This run uses the IHP SG13G2 PDK with a modified .lib file. The gates' delay, capacitance and power values were changed, so the results differ from those of the original IHP SG13G2. The other PDK files (.lef, .gds, wire RC) are unchanged.

<file path="config.mk">
export PLATFORM = ihp-sg13g2
export DESIGN_NAME = ps2_rx_fifo
export DESIGN_NICKNAME = d
export VERILOG_FILES = /design/src/rtl/ps2_rx_fifo.sv
export SDC_FILE = /design/constraint.sdc
export NUM_CORES = 1
export LEC_CHECK = 0
export CORE_MARGIN = 20
export CORE_UTILIZATION = 50
export DETAILED_ROUTE_END_ITERATION = 6
export DONT_BUFFER_PORTS = 1
export LIB_FILES = /design/modified/sg13g2_stdcell_typ_1p20V_25C.lib
export PLACE_DENSITY = 0.68
export SYNTH_ARGS = -nofsm -noshare
export SYNTH_HDL_FRONTEND = slang
export SYNTH_SLANG_ARGS = --single-unit
</file>
<file path="constraint.sdc">
create_clock -name clk -period 3.65 [get_ports clk]
set_clock_uncertainty 0.1 [all_clocks]
set_input_delay 0.73 -clock clk [delete_from_list [all_inputs] [get_ports clk]]
set_output_delay 0.73 -clock clk [all_outputs]
set_load 0.005 [all_outputs]
</file>
<file path="src/rtl/ps2_rx_fifo.sv">
// PS/2 device-to-host receiver: synchronise, deserialise 11-bit frames, queue good bytes (optional PS2_RX_TIMEOUT_EN).
// Latency: ps2_clk pin fall on the stop bit to ready = SYNC_STAGES+1 clk cycles.
// Backpressure: none toward the device; a good frame arriving while full is dropped and sets sticky overflow.
module ps2_rx_fifo #(
    parameter int FIFO_DEPTH     = 8,
    parameter int SYNC_STAGES    = 3,
    parameter int TIMEOUT_CYCLES = 100000
) (
    input  logic       clk,
    input  logic       reset,
    input  logic       ps2_clk,
    input  logic       ps2_data,
    input  logic       nextdata_n,
    output logic [7:0] data,
    output logic       ready,
    output logic       overflow,
    output logic       frame_err
);
    localparam int AW = $clog2(FIFO_DEPTH);
    localparam int PW = AW + 1;

    if (FIFO_DEPTH < 2 || FIFO_DEPTH > 64 || (FIFO_DEPTH & (FIFO_DEPTH - 1)) != 0 ||
        SYNC_STAGES < 2 || TIMEOUT_CYCLES < 1) begin : g_bad_param
        $error("ps2_rx_fifo: illegal parameter value");
    end

    logic [SYNC_STAGES-1:0] clk_sync;
    logic [SYNC_STAGES-1:0] dat_sync;
    logic                   clk_prev;
    logic                   fall_vld;
    logic                   bit_dat;

    // Synchronisers idle high so reset never fabricates a falling edge.
    always_ff @(posedge clk) begin
        if (reset) begin
            clk_sync <= '1;
            dat_sync <= '1;
            clk_prev <= 1'b1;
        end else begin
            clk_sync <= {clk_sync[SYNC_STAGES-2:0], ps2_clk};
            dat_sync <= {dat_sync[SYNC_STAGES-2:0], ps2_data};
            clk_prev <= clk_sync[SYNC_STAGES-1];
        end
    end

    assign fall_vld = clk_prev & ~clk_sync[SYNC_STAGES-1];
    assign bit_dat  = dat_sync[SYNC_STAGES-1];

    logic [3:0] bit_cnt;
    logic [9:0] shreg;
    logic       frame_done;
    logic       frame_ok;
    logic       timeout_vld;

    assign frame_done = fall_vld & (bit_cnt == 4'd10);
    // shreg[0]=start, [8:1]=data, [9]=parity; the stop bit is the live sample.
    assign frame_ok   = ~shreg[0] & bit_dat & (^shreg[9:1]);

    always_ff @(posedge clk) begin
        if (reset) begin
            bit_cnt <= 4'd0;
            shreg   <= 10'd0;
        end else if (fall_vld) begin
            if (bit_cnt == 4'd10) begin
                bit_cnt <= 4'd0;
            end else begin
                bit_cnt <= bit_cnt + 4'd1;
                shreg   <= {bit_dat, shreg[9:1]};
            end
        end else if (timeout_vld) begin
            bit_cnt <= 4'd0;
        end
    end

`ifdef PS2_RX_TIMEOUT_EN
    localparam int IW = $clog2(TIMEOUT_CYCLES + 1);
    logic [IW-1:0] idle_cnt;

    assign timeout_vld = ~fall_vld & (bit_cnt != 4'd0) &
                         (idle_cnt == IW'(TIMEOUT_CYCLES - 1));

    always_ff @(posedge clk) begin
        if (reset || fall_vld || timeout_vld || bit_cnt == 4'd0) begin
            idle_cnt <= '0;
        end else begin
            idle_cnt <= idle_cnt + IW'(1);
        end
    end
`else
    assign timeout_vld = 1'b0;
`endif

    always_ff @(posedge clk) begin
        if (reset) begin
            frame_err <= 1'b0;
        end else begin
            frame_err <= (frame_done & ~frame_ok) | timeout_vld;
        end
    end

    logic [7:0]    mem [FIFO_DEPTH];
    logic [PW-1:0] wptr;
    logic [PW-1:0] rptr;
    logic          empty;
    logic          full;
    logic          pop_vld;
    logic          push_vld;

    assign empty    = (rptr == wptr);
    assign full     = (rptr[AW] != wptr[AW]) && (rptr[AW-1:0] == wptr[AW-1:0]);
    assign pop_vld  = ~nextdata_n & ~empty;
    // A pop in the same cycle frees the slot, so a full FIFO still accepts the byte.
    assign push_vld = frame_done & frame_ok & (~full | pop_vld);

    always_ff @(posedge clk) begin
        if (push_vld) begin
            mem[wptr[AW-1:0]] <= shreg[8:1];
        end
    end

    always_ff @(posedge clk) begin
        if (reset) begin
            wptr     <= '0;
            rptr     <= '0;
            overflow <= 1'b0;
        end else begin
            if (push_vld) begin
                wptr <= wptr + PW'(1);
            end
            if (pop_vld) begin
                rptr <= rptr + PW'(1);
            end
            if (frame_done && frame_ok && full && !pop_vld) begin
                overflow <= 1'b1;
            end
        end
    end

    assign ready = ~empty;
    assign data  = mem[rptr[AW-1:0]];
endmodule

</file>
<file path="ihp-sg13g2_excerpts/config.mk">
# Some lines of ihp-sg13g2/config.mk
# The design's config.mk overrides what is set with ?=.
export DONT_USE_CELLS += \
sg13g2_lgcp_1 \
sg13g2_sighold \
sg13g2_slgcp_1 \
sg13g2_dfrbp_2
export CORE_MARGIN ?= 17.5
export PLACE_DENSITY ?= 0.65
export MIN_ROUTING_LAYER    ?= Metal2
export MAX_ROUTING_LAYER    ?= Metal5
</file>
<file path="ihp-sg13g2_excerpts/tech.lef">
# Some lines of ihp-sg13g2/lef/sg13g2_tech.lef
LAYER Metal1
  TYPE ROUTING ;
  DIRECTION HORIZONTAL ;
  PITCH 0.42 ;
  WIDTH 0.16 ;
END Metal1
LAYER Metal2
  TYPE ROUTING ;
  DIRECTION VERTICAL ;
  PITCH 0.48 ;
  WIDTH 0.20 ;
END Metal2
LAYER Metal3
  TYPE ROUTING ;
  DIRECTION HORIZONTAL ;
  PITCH 0.42 ;
  WIDTH 0.20 ;
END Metal3
LAYER Metal4
  TYPE ROUTING ;
  DIRECTION VERTICAL ;
  PITCH 0.48 ;
  WIDTH 0.20 ;
END Metal4
LAYER Metal5
  TYPE ROUTING ;
  DIRECTION HORIZONTAL ;
  PITCH 0.42 ;
  WIDTH 0.20 ;
END Metal5
# Some lines of ihp-sg13g2/lef/sg13g2_stdcell.lef
SITE CoreSite
  CLASS CORE ;
  SIZE 0.48 BY 3.78 ;
END CoreSite
</file>
<file path="ihp-sg13g2_excerpts/setRC.tcl">
# Some lines of ihp-sg13g2/setRC.tcl
# kohm/um and pF/um, for estimates until the routed wires are extracted.
set_layer_rc -layer Metal2 -resistance 2.53519E-03 -capacitance 1.69121E-04
set_layer_rc -layer Metal3 -resistance 1.54329E-03 -capacitance 1.82832E-04
set_layer_rc -layer Metal4 -resistance 6.31424E-04 -capacitance 1.66454E-04
set_layer_rc -layer Metal5 -resistance 6.84051E-04 -capacitance 8.57431E-05
set_wire_rc -signal -resistance 2.07259E-03 -capacitance 1.73072E-04
set_wire_rc -clock -resistance 2.48603E-03 -capacitance 1.44812E-04
</file>
<file path="ihp-sg13g2_excerpts/modified/cells.lib">
/* Modified .lib (not the original IHP SG13G2 values) */
/* Excerpt of the modified library that the flow read. It holds, for a selection of cell families,
   the type with the most total area after synthesis of run 1. Some cells of the worst setup path
   after layout of run 1 are included. Delay tables are given for some arcs of that path, cut to the
   rows and columns near its slews and loads. Of an arc's conditions, only those that set its delay
   on the path are kept. The other tables are samples, cut to their first index points. Other cells,
   attributes and tables are omitted. */
/* /design/modified/sg13g2_stdcell_typ_1p20V_25C.lib (modified) */
library (sg13g2_stdcell_typ_1p20V_25C) {
  delay_model : table_lookup;
  capacitive_load_unit (1,pf);
  leakage_power_unit : "1pW";
  time_unit : "1ns";
  voltage_unit : "1V";
  input_threshold_pct_fall : 50;
  input_threshold_pct_rise : 50;
  nom_voltage : 1.2;
  output_threshold_pct_fall : 50;
  output_threshold_pct_rise : 50;
  slew_lower_threshold_pct_fall : 20;
  slew_lower_threshold_pct_rise : 20;
  slew_upper_threshold_pct_fall : 80;
  slew_upper_threshold_pct_rise : 80;
  power_lut_template (POWER_7x7ds1) {
    variable_1 : input_transition_time;
    variable_2 : total_output_net_capacitance;
  }
  lu_table_template (TIMING_DELAY_7x7ds1) {
    variable_1 : input_net_transition;
    variable_2 : total_output_net_capacitance;
  }
  power_lut_template (passive_POWER_7x1ds1) {
    variable_1 : input_transition_time;
  }
  cell (sg13g2_a21oi_1) {
    area : 9.072;
    cell_leakage_power : 121.346;
    pin (Y) {
      direction : "output";
      function : "!((A1*A2)+B1)";
      timing () {
        related_pin : "A1";
        timing_sense : negative_unate;
        timing_type : combinational;
        cell_rise (TIMING_DELAY_7x7ds1) {
          index_1 ("0.0186, 0.0966, 0.174");
          index_2 ("0.001, 0.0234");
          values ( \
            "0.0516012, 0.196573", \
            "0.0799126, 0.232278", \
            "0.0954103, 0.262297" \
          );
        }
      }
    }
    pin (A1) {
      direction : "input";
      capacitance : 0.00241114;
      rise_capacitance : 0.00238874;
      fall_capacitance : 0.00243354;
    }
    pin (A2) {
      direction : "input";
      capacitance : 0.00243959;
      rise_capacitance : 0.00247666;
      fall_capacitance : 0.00240253;
    }
    pin (B1) {
      direction : "input";
      capacitance : 0.00230263;
      rise_capacitance : 0.00235904;
      fall_capacitance : 0.00224623;
    }
  }
  cell (sg13g2_and3_1) {
    area : 12.7008;
    cell_leakage_power : 109.996;
    pin (X) {
      direction : "output";
      function : "(A*B*C)";
      timing () {
        related_pin : "A";
        timing_sense : positive_unate;
        timing_type : combinational;
        cell_rise (TIMING_DELAY_7x7ds1) {
          index_1 ("0.0186, 0.0966, 0.174");
          index_2 ("0.001, 0.0234");
          values ( \
            "0.11777, 0.216815", \
            "0.159427, 0.259142", \
            "0.189752, 0.291478" \
          );
        }
      }
    }
    pin (A) {
      direction : "input";
      capacitance : 0.00207929;
      rise_capacitance : 0.00207345;
      fall_capacitance : 0.00208512;
    }
    pin (B) {
      direction : "input";
      capacitance : 0.00206182;
      rise_capacitance : 0.00209635;
      fall_capacitance : 0.00202728;
    }
    pin (C) {
      direction : "input";
      capacitance : 0.00206843;
      rise_capacitance : 0.00211282;
      fall_capacitance : 0.00202405;
    }
  }
  cell (sg13g2_buf_1) {
    area : 7.2576;
    cell_leakage_power : 69.4997;
    pin (X) {
      direction : "output";
      function : "A";
      timing () {
        related_pin : "A";
        timing_sense : positive_unate;
        timing_type : combinational;
        cell_rise (TIMING_DELAY_7x7ds1) {
          index_1 ("0.174, 0.3294, 0.6408, 1.263");
          index_2 ("0.0234, 0.039, 0.0648");
          values ( \
            "0.269831, 0.338662, 0.452321", \
            "0.320272, 0.388974, 0.502119", \
            "0.393433, 0.461545, 0.574546", \
            "0.497972, 0.565961, 0.67806" \
          );
        }
      }
    }
    pin (A) {
      direction : "input";
      capacitance : 0.00185598;
      rise_capacitance : 0.00188004;
      fall_capacitance : 0.00183192;
    }
  }
  cell (sg13g2_dfrbpq_1) {
    area : 48.9888;
    cell_leakage_power : 403.308;
    pin (Q) {
      direction : "output";
      function : "IQ";
      timing () {
        related_pin : "CLK";
        timing_sense : non_unate;
        timing_type : rising_edge;
        cell_rise (TIMING_DELAY_7x7ds1) {
          index_1 ("0.0186, 0.0966");
          index_2 ("0.0234, 0.039, 0.0648");
          values ( \
            "0.350058, 0.418498, 0.532052", \
            "0.410329, 0.478952, 0.591941" \
          );
        }
      }
    }
    pin (CLK) {
      direction : "input";
      capacitance : 0.00221574;
      rise_capacitance : 0.00237548;
      fall_capacitance : 0.00202938;
      internal_power () {
        rise_power (passive_POWER_7x1ds1) {
          index_1 ("0.0186, 0.0966, 0.174");
          values ( \
            "0.0151341, 0.0146049, 0.0146411" \
          );
        }
      }
    }
    pin (D) {
      direction : "input";
      capacitance : 0.0011357;
      rise_capacitance : 0.00112762;
      fall_capacitance : 0.00114378;
    }
    pin (RESET_B) {
      direction : "input";
      capacitance : 0.00406933;
      rise_capacitance : 0.00407727;
      fall_capacitance : 0.0040627;
    }
    ff (IQ,IQN) {
      clear : "RESET_B'";
      clocked_on : "CLK";
      next_state : "D";
    }
  }
  cell (sg13g2_inv_1) {
    area : 5.4432;
    cell_leakage_power : 48.5125;
    pin (Y) {
      direction : "output";
      function : "!(A)";
      timing () {
        related_pin : "A";
        timing_sense : negative_unate;
        timing_type : combinational;
        cell_rise (TIMING_DELAY_7x7ds1) {
          index_1 ("0.0186, 0.0966, 0.174");
          index_2 ("0.001, 0.0234, 0.039");
          values ( \
            "0.0292019, 0.120554, 0.181955", \
            "0.0565634, 0.180878, 0.244726", \
            "0.0702322, 0.228663, 0.299957" \
          );
        }
      }
    }
    pin (A) {
      direction : "input";
      capacitance : 0.00255203;
      rise_capacitance : 0.00259809;
      fall_capacitance : 0.00250598;
    }
  }
  cell (sg13g2_mux2_1) {
    area : 18.144;
    cell_leakage_power : 177.364;
    pin (X) {
      direction : "output";
      function : "(!S*A0)+(S*A1)";
      timing () {
        related_pin : "A1";
        timing_sense : positive_unate;
        timing_type : combinational;
        cell_fall (TIMING_DELAY_7x7ds1) {
          index_1 ("0.0186, 0.0966");
          index_2 ("0.001, 0.0234");
          values ( \
            "0.113482, 0.200969", \
            "0.15055, 0.239191" \
          );
        }
      }
      internal_power () {
        related_pin : "S";
        rise_power (POWER_7x7ds1) {
          index_1 ("0.0186, 0.0966, 0.174");
          index_2 ("0.001, 0.0234, 0.039");
          values ( \
            "0.00825986, 0.00860621, 0.00863123", \
            "0.00817674, 0.00850552, 0.00855867", \
            "0.00814835, 0.0084127, 0.00846876" \
          );
        }
      }
    }
    pin (A0) {
      direction : "input";
      capacitance : 0.00244688;
      rise_capacitance : 0.00248425;
      fall_capacitance : 0.00240951;
    }
    pin (A1) {
      direction : "input";
      capacitance : 0.00253846;
      rise_capacitance : 0.00257567;
      fall_capacitance : 0.00250124;
    }
    pin (S) {
      direction : "input";
      capacitance : 0.00444427;
      rise_capacitance : 0.004485;
      fall_capacitance : 0.00440355;
    }
  }
  cell (sg13g2_mux4_1) {
    area : 38.1024;
    pin (X) {
      direction : "output";
      function : "(A0*(!S0*!S1))+(A1*(S0*!S1))+(A2*(!S0*S1))+(A3*(S0*S1))";
      timing () {
        related_pin : "S0";
        timing_sense : negative_unate;
        timing_type : combinational;
        when : "(A2 * !A3 * S1)";
        cell_fall (TIMING_DELAY_7x7ds1) {
          index_1 ("0.174, 0.3294, 0.6408, 1.263");
          index_2 ("0.001, 0.0234");
          values ( \
            "0.303831, 0.398268", \
            "0.347312, 0.441525", \
            "0.412272, 0.506798", \
            "0.506596, 0.601751" \
          );
        }
      }
    }
    pin (A0) {
      direction : "input";
      capacitance : 0.00244851;
      rise_capacitance : 0.00248677;
      fall_capacitance : 0.00241025;
    }
    pin (A1) {
      direction : "input";
      capacitance : 0.00242857;
      rise_capacitance : 0.00246448;
      fall_capacitance : 0.00239267;
    }
    pin (A2) {
      direction : "input";
      capacitance : 0.00244732;
      rise_capacitance : 0.00248406;
      fall_capacitance : 0.00241058;
    }
    pin (A3) {
      direction : "input";
      capacitance : 0.00250167;
      rise_capacitance : 0.00253738;
      fall_capacitance : 0.00246595;
    }
    pin (S0) {
      direction : "input";
      capacitance : 0.00725893;
      rise_capacitance : 0.00865098;
      fall_capacitance : 0.00586687;
    }
    pin (S1) {
      direction : "input";
      capacitance : 0.00441588;
      rise_capacitance : 0.0044645;
      fall_capacitance : 0.00436726;
    }
  }
  cell (sg13g2_nand2_1) {
    area : 7.2576;
    cell_leakage_power : 55.247;
    pin (Y) {
      direction : "output";
      function : "!(A*B)";
      timing () {
        related_pin : "A";
        timing_sense : negative_unate;
        timing_type : combinational;
        cell_rise (TIMING_DELAY_7x7ds1) {
          index_1 ("0.0186, 0.0966");
          index_2 ("0.001, 0.0234, 0.039");
          values ( \
            "0.020219, 0.0773057, 0.115785", \
            "0.038898, 0.115267, 0.155119" \
          );
        }
      }
      internal_power () {
        related_pin : "B";
        rise_power (POWER_7x7ds1) {
          index_1 ("0.0186, 0.0966");
          index_2 ("0.001, 0.0234");
          values ( \
            "0.00170715, 0.00183627", \
            "0.00157364, 0.00171714" \
          );
        }
      }
    }
    pin (A) {
      direction : "input";
      capacitance : 0.00222217;
      rise_capacitance : 0.00225428;
      fall_capacitance : 0.00219005;
    }
    pin (B) {
      direction : "input";
      capacitance : 0.00229315;
      rise_capacitance : 0.00238394;
      fall_capacitance : 0.00220235;
    }
  }
  cell (sg13g2_nor2_1) {
    area : 7.2576;
    cell_leakage_power : 61.3634;
    pin (Y) {
      direction : "output";
      function : "!(A+B)";
      timing () {
        related_pin : "A";
        timing_sense : negative_unate;
        timing_type : combinational;
        cell_rise (TIMING_DELAY_7x7ds1) {
          index_1 ("0.0186, 0.0966, 0.174");
          index_2 ("0.001, 0.0234");
          values ( \
            "0.0536933, 0.221334", \
            "0.0839816, 0.261171", \
            "0.100439, 0.295931" \
          );
        }
      }
    }
    pin (A) {
      direction : "input";
      capacitance : 0.00209807;
      rise_capacitance : 0.0020784;
      fall_capacitance : 0.00211773;
    }
    pin (B) {
      direction : "input";
      capacitance : 0.00201415;
      rise_capacitance : 0.00206501;
      fall_capacitance : 0.00196328;
    }
  }
  cell (sg13g2_o21ai_1) {
    area : 9.072;
    cell_leakage_power : 140.57;
    pin (Y) {
      direction : "output";
      function : "!((A1+A2)*B1)";
      timing () {
        related_pin : "A1";
        timing_sense : negative_unate;
        timing_type : combinational;
        cell_rise (TIMING_DELAY_7x7ds1) {
          index_1 ("0.0186, 0.0966");
          index_2 ("0.001, 0.0234");
          values ( \
            "0.0761993, 0.254935", \
            "0.108697, 0.291876" \
          );
        }
      }
    }
    pin (A1) {
      direction : "input";
      capacitance : 0.00320297;
      rise_capacitance : 0.00329097;
      fall_capacitance : 0.00311497;
    }
    pin (A2) {
      direction : "input";
      capacitance : 0.00317357;
      rise_capacitance : 0.00335116;
      fall_capacitance : 0.00299598;
    }
    pin (B1) {
      direction : "input";
      capacitance : 0.00304915;
      rise_capacitance : 0.00313464;
      fall_capacitance : 0.00296366;
    }
  }
  cell (sg13g2_or2_1) {
    area : 9.072;
    cell_leakage_power : 126.385;
    pin (X) {
      direction : "output";
      function : "(A+B)";
      timing () {
        related_pin : "A";
        timing_sense : positive_unate;
        timing_type : combinational;
        cell_rise (TIMING_DELAY_7x7ds1) {
          index_1 ("0.0186, 0.0966");
          index_2 ("0.001, 0.0234");
          values ( \
            "0.0631307, 0.137022", \
            "0.104754, 0.179231" \
          );
        }
      }
    }
    pin (A) {
      direction : "input";
      capacitance : 0.00204906;
      rise_capacitance : 0.00204122;
      fall_capacitance : 0.0020569;
    }
    pin (B) {
      direction : "input";
      capacitance : 0.00190661;
      rise_capacitance : 0.00194964;
      fall_capacitance : 0.00186357;
    }
  }
  cell (sg13g2_tiehi) {
    area : 7.2576;
    cell_leakage_power : 54.0015;
    pin (L_HI) {
      direction : "output";
      function : "1";
    }
  }
  cell (sg13g2_xnor2_1) {
    area : 14.5152;
    cell_leakage_power : 134.389;
    pin (Y) {
      direction : "output";
      function : "!(A^B)";
      timing () {
        related_pin : "A";
        timing_sense : non_unate;
        timing_type : combinational;
        cell_rise (TIMING_DELAY_7x7ds1) {
          index_1 ("0.0186, 0.0966");
          index_2 ("0.001, 0.0234");
          values ( \
            "0.08377, 0.287079", \
            "0.126184, 0.336618" \
          );
        }
      }
    }
    pin (A) {
      direction : "input";
      capacitance : 0.00444121;
      rise_capacitance : 0.00446743;
      fall_capacitance : 0.00441499;
    }
    pin (B) {
      direction : "input";
      capacitance : 0.00401976;
      rise_capacitance : 0.00403659;
      fall_capacitance : 0.00400294;
    }
  }
}
</file>
Results with the modified .lib:
Cells and area after synthesis of run 1, for the excerpt's cell types
instances and area
  cell              number  area of all instances (sq um)
  dfrbpq_1          98      4800.9
  mux2_1            75      1360.8
  mux4_1            16      609.6
  nand2_1           23      166.9
  a21oi_1           16      145.2
  xnor2_1           10      145.2
  buf_1             19      137.9
  nor2_1            19      137.9
  o21ai_1           14      127.0
  or2_1             8       72.6
  and3_1            2       25.4
  inv_1             4       21.8
  tiehi             1       7.3
  other types (19)  53      682.2
  total             358     8440.6

Worst setup path after layout of run 1, arc by arc
Extracted parasitics: loads include the wires, and delays are computed at the effective capacitance, not at the whole load.

launch
  path type = reg-to-output
  launch clock arrival = 0.5180 ns

arc by arc
  cell      arc       edge in and out  wire delay to the input (ns)  input transition (ns)  fanout  load capacitance (pF)  cell delay (ns)  output arrival (ns)
  dfrbpq_1  CLK -> Q  rise -> rise     0.0000                        0.0584                 5       0.0523                 0.5065           1.0245
  buf_1     A -> X    rise -> rise     0.0015                        0.3414                 5       0.0580                 0.4739           1.5000
  mux4_1    S0 -> X   rise -> fall     0.0019                        0.3806                 1       0.0079                 0.3870           1.8889
  mux2_1    A1 -> X   fall -> fall     0.0001                        0.0682                 1       0.0184                 0.2052           2.0943

end of the path
  arrival time = 2.0947 ns
  required time = 2.8200 ns
  setup slack = 0.7253 ns

Results with the modified .lib:
==> results of run 1 <==
[cell families after synthesis]
kind of cell	synth area share
mux	0.2334
flops	0.5688
compound gates	0.03503
other cells	0.0008598
xor+xnor	0.03095
buf+inv	0.04901
simple gates	0.08190
[sequential cells by signal, summed over array words and instances (netlist names), named ones only]
signal / flops
bit_cnt: 4
clk_prev: 1
clk_sync: 3
dat_sync: 3
frame_err: 1
mem: 64
overflow: 1
rptr: 4
shreg: 10
wptr: 4
[layout make-up]
cell class	count	area, um^2	share of cell area
timing repair buffer	22	166.9	0.01769
sequential	98	4801	0.5087
tie	98	711.2	0.07536
clock buffer	31	518.9	0.05498
multi-input combinational	220	3219	0.3410
inverter	4	21.77	0.002307
[final timing paths]
check	depth (start not counted)	slack, ps	end
max	3	730	data[0]
min	1	170	shreg[9]$_SDFFE_PP0P_
max reg2reg	8	880	mem[7][0]$_DFFE_PP_
min reg2reg	2	310	shreg[9]$_SDFFE_PP0P_
[metal layers]
layer,vias to the layer above,global-route usage,wire (um)
Metal1,1457,-,-
Metal2,1169,0.1381,6222
Metal3,18,0.1028,5556
Metal4,0,0.0007976,85
Metal5,-,0,0
[through the flow]
stage | hold slack [ps] | std cells | power (uW)
2_1_floorplan | 283.7 | 455 | 2020
3_3_place_gp | 283.2 | 442 | 2019
3_5_place_dp | 290.5 | 442 | 2019
4_1_cts | 159.0 | 473 | 2658
5_1_grt | 126.7 | 473 | 2696
6_report | 169.5 | 473 | 2646
[cell usage after synthesis]
cell	instances	area (um^2)
a21o_1	1	12.70
a21oi_1	16	145.2
a22oi_1	1	10.85
and2_1	2	18.14
and3_1	2	25.40
and4_1	1	14.52
buf_1	19	137.9
buf_16	1	45.36
buf_2	5	45.36
buf_4	8	116.1
buf_8	2	47.17
dfrbpq_1	98	4801
inv_1	4	21.77
mux2_1	75	1361
mux4_1	16	609.6
nand2_1	23	166.9
nand2b_1	3	27.22
nand3_1	3	27.22
nand3b_1	1	12.70
nand4_1	1	10.89
nor2_1	19	137.9
nor2b_1	5	45.36
nor3_1	6	54.43
nor3_2	1	16.33
nor4_2	1	21.77
o21ai_1	14	127.0
or2_1	8	72.58
or3_1	2	25.40
or4_1	1	14.52
tiehi	1	7.258
xnor2_1	10	145.2
xor2_1	8	116.1
[where the power goes]
group          total [uW]  switching (uW)  internal, uW
Clock                 662             238           424
Combinational        15.9            12.2          3.65
Sequential           1970            1.16          1970
Total                2650             251          2390
==> metrics, run 1 <==
status=finished, violations left; failing checks=fanout limit; DP HPWL=8447 um; Synth warnings=1; initial drt markers=93; worst setup margin=725.3 ps; Taps Inserted=0; CP startpoint kind=flip-flop; Reg-to-Reg Start=shreg[7]$_SDFFE_PP0P_; htree depth=4; vias=2644; highest fanout seen on the critical path=5; post-CTS sizing=0; pin count of the biggest net entering global routing=36; power per cell area=280.3 nW/um^2; critical path's top delay family=multiplexers; # Post-CTS Setup Buffers=0; worst vdd ir=2.580 mV; cell area after layout=9439 um^2; Slew Viols, Final=0; RSZ-0062 raised after global routing=false; WP buf/inv=1; Seq cells post-synth=98; Global Route Usage Sum=0.05945; core area=16170 um^2; root buf cell=buf_4; area grow syn2layout=11.82%; CTS buffer count=17; Die Wd=169.9 um; slew margin rel.=0.6807; ANT cells=0; initial antenna violation count=0; Mapped Avg Cell Area=23.58 um^2; die area=28870 um^2; FMAX=341.9 MHz; final-stage net count=466; max-fanout violation count=1; final worst path period share=0.8013; number of global-route vias before repair=3017; I/O Buffers=0; CTS sink count=98; CP Class=flip-flop to primary output; final setup vio count=0; Hold Path Origin=reset; fraction of layout cells with a size suffix above 1=0.07822; wire per inst=25.08 um; vias per cell=5.590; Distinct cells, synth=32; crit-path max cell delay=510 ps; critical path arrival=2090 ps; Post-CTS Hold Buffers=0; total gr overflow=0; Syn Inst Count=358; post-synthesis cell area=8441 um^2; CTS tree=built; Fillers=802; CP max stage cell=dfrbpq_1; max-cap violation count=0; WL final=11860 um; fin crit period=2925 ps; num rows=33; drt drc=0; Setup crit end kind=primary output; Routed Antenna Nets=0; io pins=16; GP Congestion=0.4841; Clock Latency Late Sink=520 ps; TNS Setup=0 ps; Initial Util=0.5221; Cell Chain, Critical Path=buf_1, mux4_1, mux2_1; leakage=0.4219 uW; sequential area share after synthesis=0.5688; drt first pass iters=5; CTS max path bufs=2; WP data required=2820 ps; placed instance area=8920 um^2; Slew @ Worst Pin=800.6 ps; first-pass GRT wire length=19190 um; Hold Crit Class=primary input to flip-flop; clock slew at reported path FFs=60 ps; Layout Utilization=0.5838; Hold Fails Final Rpt=0; dpl ws=917.4 ps; die height=169.9 um; most frequent cells in the layout=dfrbpq_1, tiehi, mux2_1
Power figures use the tool's default switching activity.
==> inputs of run 2 (changes only) <==
==> constraint.sdc (replaced) <==
create_clock -name clk -period 2.7 [get_ports clk]
set_clock_uncertainty 0.1 [all_clocks]
set_input_delay 0.54 -clock clk [delete_from_list [all_inputs] [get_ports clk]]
set_output_delay 0.54 -clock clk [all_outputs]
set_load 0.005 [all_outputs]
Results with the modified .lib:
==> metrics, run 2 (synthesis results as in run 1) <==
CTS tree=built; Fillers=812 (+1.2%); sequential share of power=0.744 (about the same); CTS max path bufs=2 (unchanged); TNS Setup=0 ps (unchanged); WL final=12060 um (+1.6%); I/O Buffers=0 (unchanged); max-fanout violation count=1 (unchanged); initial antenna violation count=0 (unchanged); CP Class=flip-flop to primary output; critical path arrival=1900 ps (-190 ps); final worst path period share=0.9415; drt first pass iters=4 (-1); RSZ-0062 raised after global routing=false; Taps Inserted=0 (unchanged); Sw Ratio=0.09366 (-0.001143); total gr overflow=0 (unchanged); vias per cell=5.491 (-1.8%); power per cell area=371.5 nW/um^2 (+33%); P_sw=334.9 uW (+33%); status=finished, violations left; initial drt markers=79 (-15%); number of global-route vias before repair=2960 (-1.9%); WP data required=2060 ps (-760 ps); most frequent cells in the layout=dfrbpq_1, tiehi, mux2_1; Slew Viols, Final=0 (unchanged); final setup vio count=0 (unchanged); number of flip-flops in the largest register=64 (unchanged); wire per inst=24.66 um (-1.7%); Hold Fails Final Rpt=0 (unchanged); Power Internal=3240 uW (+35%); CTS buffer count=17 (unchanged); leakage=0.4106 uW (-2.7%); Initial Util=0.5221 (unchanged); hold_ws=51.45 ps (-118.0 ps); Hold Crit Class=primary input to flip-flop; area grow syn2layout=14.02%; clock slew at reported path FFs=60 ps (about the same); slew margin rel.=0.7971 (+0.1164); core area=16170 um^2 (unchanged); Setup crit end kind=primary output; DP HPWL=8566 um (+1.4%); Routed Antenna Nets=0 (unchanged); Die Wd=169.9 um (unchanged); final-stage net count=482 (+3.4%); ANT cells=0 (unchanged); Global Route Usage Sum=0.05997 (+0.0005191); Combinational Power Share=0.007 (about the same); cell count after placement=448 (+1.4%); fraction of layout cells with a size suffix above 1=0.09202 (+0.01380); failing checks=fanout limit; GP Congestion=0.4852 (+0.23%); pin count of the biggest net entering global routing=22 (-39%); worst vdd ir=2.408 mV (-6.7%); CTS sink count=98 (unchanged); fin crit period=2542 ps; Clock Latency Late Sink=530 ps (about the same); root buf cell=buf_4; die height=169.9 um (unchanged); io pins=16 (unchanged); highest fanout seen on the critical path=8 (+3); htree depth=4 (unchanged); vias=2685 (+1.6%); drt drc=0 (unchanged); non-filler cells, final=489 (+3.4%); Slew @ Worst Pin=508.7 ps (-291.9 ps); die area=28870 um^2 (unchanged); Clock power frac=0.248 (-0.002); FMAX=393.4 MHz; num rows=33 (unchanged); max-cap violation count=0 (unchanged); CP startpoint kind=flip-flop; first-pass GRT wire length=19300 um (+0.60%)
==> run 2: cell types whose count changed in the layout (fill, tap and decap cells not counted), sizes merged <==
cell / previous run / this run
buf: 53 / 67
dlygate4sd3: 0 / 2
==> run 2: path summary, 6_finish.rpt <==
check | startpoint | endpoint | slack (ps) | depth (start not counted)
max | flip-flop | data[5] | 160 | 3
min | ps2_data | dat_sync[0]$_SDFF_PP1_ | 50 | 1
max reg2reg | shreg[7]$_SDFFE_PP0P_ | mem[2][7]$_DFFE_PP_ | 170 | 8
min reg2reg | shreg[0]$_SDFFE_PP0P_ | shreg[0]$_SDFFE_PP0P_ | 330 | 2
==> run 2: layer usage <==
metal	GRT usage	routed length (um)	vias up
Metal5	0	0	-
Metal4	0	46	0
Metal3	0.09368	5276	9
Metal2	0.1533	6735	1185
Metal1	-	-	1491
==> run 2: stage by stage <==
stage / total power [uW] / area, um^2 / setup slack, ps / util
2_1_floorplan: 2731 / 9145 / 550.1 / -
3_3_place_gp: 2729 / 8972 / 123.3 / 0.5550
3_5_place_dp: 2730 / 8972 / 78.44 / 0.5550
4_1_cts: 3596 / 9524 / 28.37 / 0.5891
5_1_grt: 3653 / 9624 / 8.056 / 0.5953
6_report: 3576 / 9624 / 158.0 / 0.5953
==> run 2: power by group through the flow <==
stage	sequential [uW]	combinational [uW]	clock [uW]
after global routing	2660	31.8	966
after detailed placement	2710	19.1	0
final	2660	26.6	888
after CTS	2660	23.6	914
after floorplan	2710	21.4	0
after global placement	2710	18.9	0
==> run 2: what timing repair did <==
action / in CTS / in global routing
hold buffers: 2 / 0
setup buffers: 0 / 5
hold endpoints to repair: 23 / 0
resized for setup: 0 / 9
endpoints found under the setup margin: 0 / 37
==> run 2: final cells by class <==
type | count | area (um^2) | area share
multi-input cells | 220 | 3221 | 0.3347
repair buffers | 38 | 350.2 | 0.03639
clock buffers | 31 | 518.9 | 0.05392
inverters | 4 | 21.77 | 0.002262
tie cells | 98 | 711.2 | 0.07391
flip-flops and latches | 98 | 4801 | 0.4989
==> run 2: critical path: stages, from the launching register on <==
cell and delay (ps):
dfrbpq_1 420, buf_2 430, mux4_1 370, mux2_1 160
==> inputs of run 3 (changes only) <==
--- a/config.mk
+++ b/config.mk
@@ -5,12 +5,15 @@
 export SDC_FILE = /design/constraint.sdc
 export NUM_CORES = 1
 export LEC_CHECK = 0
+export ABC_AREA = 1
+export CELL_PAD_IN_SITES_DETAIL_PLACEMENT = 0
+export CELL_PAD_IN_SITES_GLOBAL_PLACEMENT = 1
 export CORE_MARGIN = 20
 export CORE_UTILIZATION = 50
 export DETAILED_ROUTE_END_ITERATION = 6
 export DONT_BUFFER_PORTS = 1
 export LIB_FILES = /design/modified/sg13g2_stdcell_typ_1p20V_25C.lib
-export PLACE_DENSITY = 0.68
+export PLACE_DENSITY_LB_ADDON = 0.1
 export SYNTH_ARGS = -nofsm -noshare
 export SYNTH_HDL_FRONTEND = slang
 export SYNTH_SLANG_ARGS = --single-unit
Results with the modified .lib:
==> metrics, run 3 <==
Metal2 global-route usage=0.1817 (+0.02840); vias per cell=5.546 (+1.0%); wire per inst=21.81 um (-12%); post-synthesis cell area=9380 um^2 (+11%); Clock Latency Late Sink=540 ps (about the same); post-layout power=3636 uW (+1.7%); worst vdd ir=4.089 mV (+70%); fin crit period=2481 ps (-61.10 ps); CTS max path bufs=2 (unchanged); slew margin rel.=0.8201 (+0.02297); routing usage on Metal4=0.0005828 (+0.0005828); R2R depth=14 (+6); FF-to-FF End=mem[0][3]$_DFFE_PP_; final-stage net count=715 (+48%); WP data required=2060 ps (about the same); first-pass GRT wire length=25540 um (+32%); DP HPWL=11900 um (+39%); hold_ws=145.5 ps (+94.08 ps); Die Wd=177.0 um (+4.1%); core area=18100 um^2 (+12%); initial antenna violation count=0 (unchanged); Initial Util=0.5183 (-0.003814); max-cap violation count=0 (unchanged); final setup vio count=0 (unchanged); CP startpoint kind=flip-flop; Hold Fails Final Rpt=0 (unchanged); Setup crit end kind=primary output; Yosys top cell by area=dfrbpq_1; WL final=15750 um (+31%); Slew Viols, Final=0 (unchanged); root buf cell=buf_4; critical path arrival=1840 ps (-60 ps); number of global-route vias before repair=4084 (+38%); drt drc=0 (unchanged); Taps Inserted=0 (unchanged); highest fanout seen on the critical path=8 (unchanged); number of flip-flops in the largest register=64 (unchanged); Syn Inst Count=588 (+64%); Slew @ Worst Pin=451.1 ps (-57.59 ps); Reg-to-Reg Start=shreg[4]$_SDFFE_PP0P_; Distinct cells, synth=30 (-6.3%); CTS tree=built; leakage=0.4621 uW (+13%); Hold Crit Depth=3 (+2); busiest grt layer=Metal2; Routed Antenna Nets=0 (unchanged); status=finished, violations left; Synth top area share=0.5118 (-0.05699); CTS buffer count=17 (unchanged); pin count of the biggest net entering global routing=17 (-23%); Mapped Avg Cell Area=15.95 um^2 (-32%); clock slew at reported path FFs=60 ps (about the same); total gr overflow=0 (unchanged); WL Metal2=8579 um (+27%); ys flop type=dfrbpq_1; htree depth=4 (unchanged); num rows=35 (+6.1%); Layout Utilization=0.5747 (-0.02055); routed wl Metal4=349 um (+660%); CTS sink count=98 (unchanged); fraction of layout cells with a size suffix above 1=0.1316 (+0.03955); most frequent cells in the layout=nand2_1, tiehi, dfrbpq_1; Seq cells post-synth=98 (unchanged); ANT cells=0 (unchanged); commonest cells in the netlist=nand2_1, dfrbpq_1, o21ai_1, nand3_1, nand2_2; area grow syn2layout=10.89%; max-fanout violation count=1 (unchanged); Hold Crit Class=primary input to flip-flop; sequential area share after synthesis=0.5118 (-0.05699); GP Congestion=0.4806 (-0.95%); failing checks=fanout limit; die height=177.0 um (+4.1%); Hold Path End=rptr[0]$_SDFFE_PP0P_; Synth warnings=1 (unchanged); final worst path period share=0.9189 (-0.02263); CP Class=flip-flop to primary output; die area=31320 um^2 (+8.5%); drt first pass iters=4 (unchanged); most frequent cell after synthesis=nand2_1; Global Route Usage Sum=0.07152 (+0.01155); Hold Path Origin=nextdata_n; power per cell area=349.5 nW/um^2 (-5.9%); routed wl Metal3=6816 um (+29%); TNS Setup=0 ps (unchanged); R2R setup slack=390 ps (+220 ps); Metal3 Use GR=0.1121 (+0.01837); RSZ-0062 raised after global routing=false; I/O Buffers=0 (unchanged); top cells by area, synth=dfrbpq_1, nand2_1, o21ai_1; initial drt markers=185 (+130%); FMAX=403.1 MHz (+2.5%); most common cell after layout, fill and taps aside=nand2_1; io pins=16 (unchanged); vias=4004 (+49%)
## run 3: cell types whose count changed after synthesis, moves of 9 or more
cell      change
o21ai_1      +47
inv_1        +19
nand4_1      +18
mux4_1       -16
nand2b_1     +39
nand2_2      +47
mux2_1       -67
nand2_1      +89
buf_8         +9
nand3_1      +57
## run 3: critical path, stage by stage, from the launching register on
cell      delay [ps]
dfrbpq_2         390
inv_2            180
buf_1            290
nor2_1           100
o21ai_1          160
mux2_1           180
## run 3: area by class of cell
type / instances / area (um^2)
fillers: 1036 / 7697
tie cells: 98 / 711.2
clock buffers: 31 / 518.9
flip-flops and latches: 98 / 4805
inverters: 31 / 217.7
multi-input cells: 413 / 3743
repair buffers: 51 / 406.4
## run 3: kinds of logic (layout without fill, tap and decap cells)
group | after synthesis | after routing | share of synthesized area
XOR/XNOR | 7 | 7 | 0.01083
AO/OA/AOI/OAI | 79 | 79 | 0.07640
buffers and inverters | 76 | 113 | 0.08839
multiplexers | 8 | 8 | 0.01547
flip-flops | 98 | 98 | 0.5118
AND/OR/NAND/NOR | 319 | 319 | 0.2963
other | 1 | 98 | 0.0007737
## run 3: what timing repair did
action / 4_1_cts / 5_1_grt
gates resized for setup: 1 / 4
endpoints found under the hold margin: 10 / 0
cloned: 0 / 0
hold buffers: 3 / 0
setup buffers: 0 / 0
endpoints found under the setup margin: 8 / 8
## run 3: where the power goes
part | internal, uW | total, uW | switching, uW
clock | 575 | 911 | 335
sequential | 2670 | 2670 | 4.97
combinational | 17.5 | 54.6 | 37.1
total | 3260 | 3640 | 377
## run 3: routing by layer
metal / share of wire / vias to the layer above
Metal1: - / 2151
Metal2: 0.54 / 1783
Metal3: 0.43 / 70
Metal5: 0 / -
Metal4: 0.022 / 0
## run 3: how the worst max path moves through the flow
stage	startpoint	endpoint	slack [ps]	depth (start not counted)
5_1_grt	flip-flop	data[3]	20	5
3_3_place_gp	shreg[3]$_SDFFE_PP0P_	mem[0][1]$_DFFE_PP_	540	14
6_report	flip-flop	data[3]	220	5
4_1_cts	flip-flop	data[5]	10	5
3_5_place_dp	shreg[4]$_SDFFE_PP0P_	mem[0][1]$_DFFE_PP_	470	14
2_1_floorplan	shreg[6]$_SDFFE_PP0P_	mem[6][1]$_DFFE_PP_	930	17
## run 3: metrics by stage
| step | area [um^2] | std cells | setup WS, ps |
|---|---|---|---|
| after floorplan | 10080 | 685 | 925.2 |
| after global placement | 9821 | 688 | 540.0 |
| after detailed placement | 9821 | 688 | 472.0 |
| after CTS | 10390 | 722 | 9.527 |
| after global routing | 10400 | 722 | 24.00 |
| final | 10400 | 722 | 219.1 |
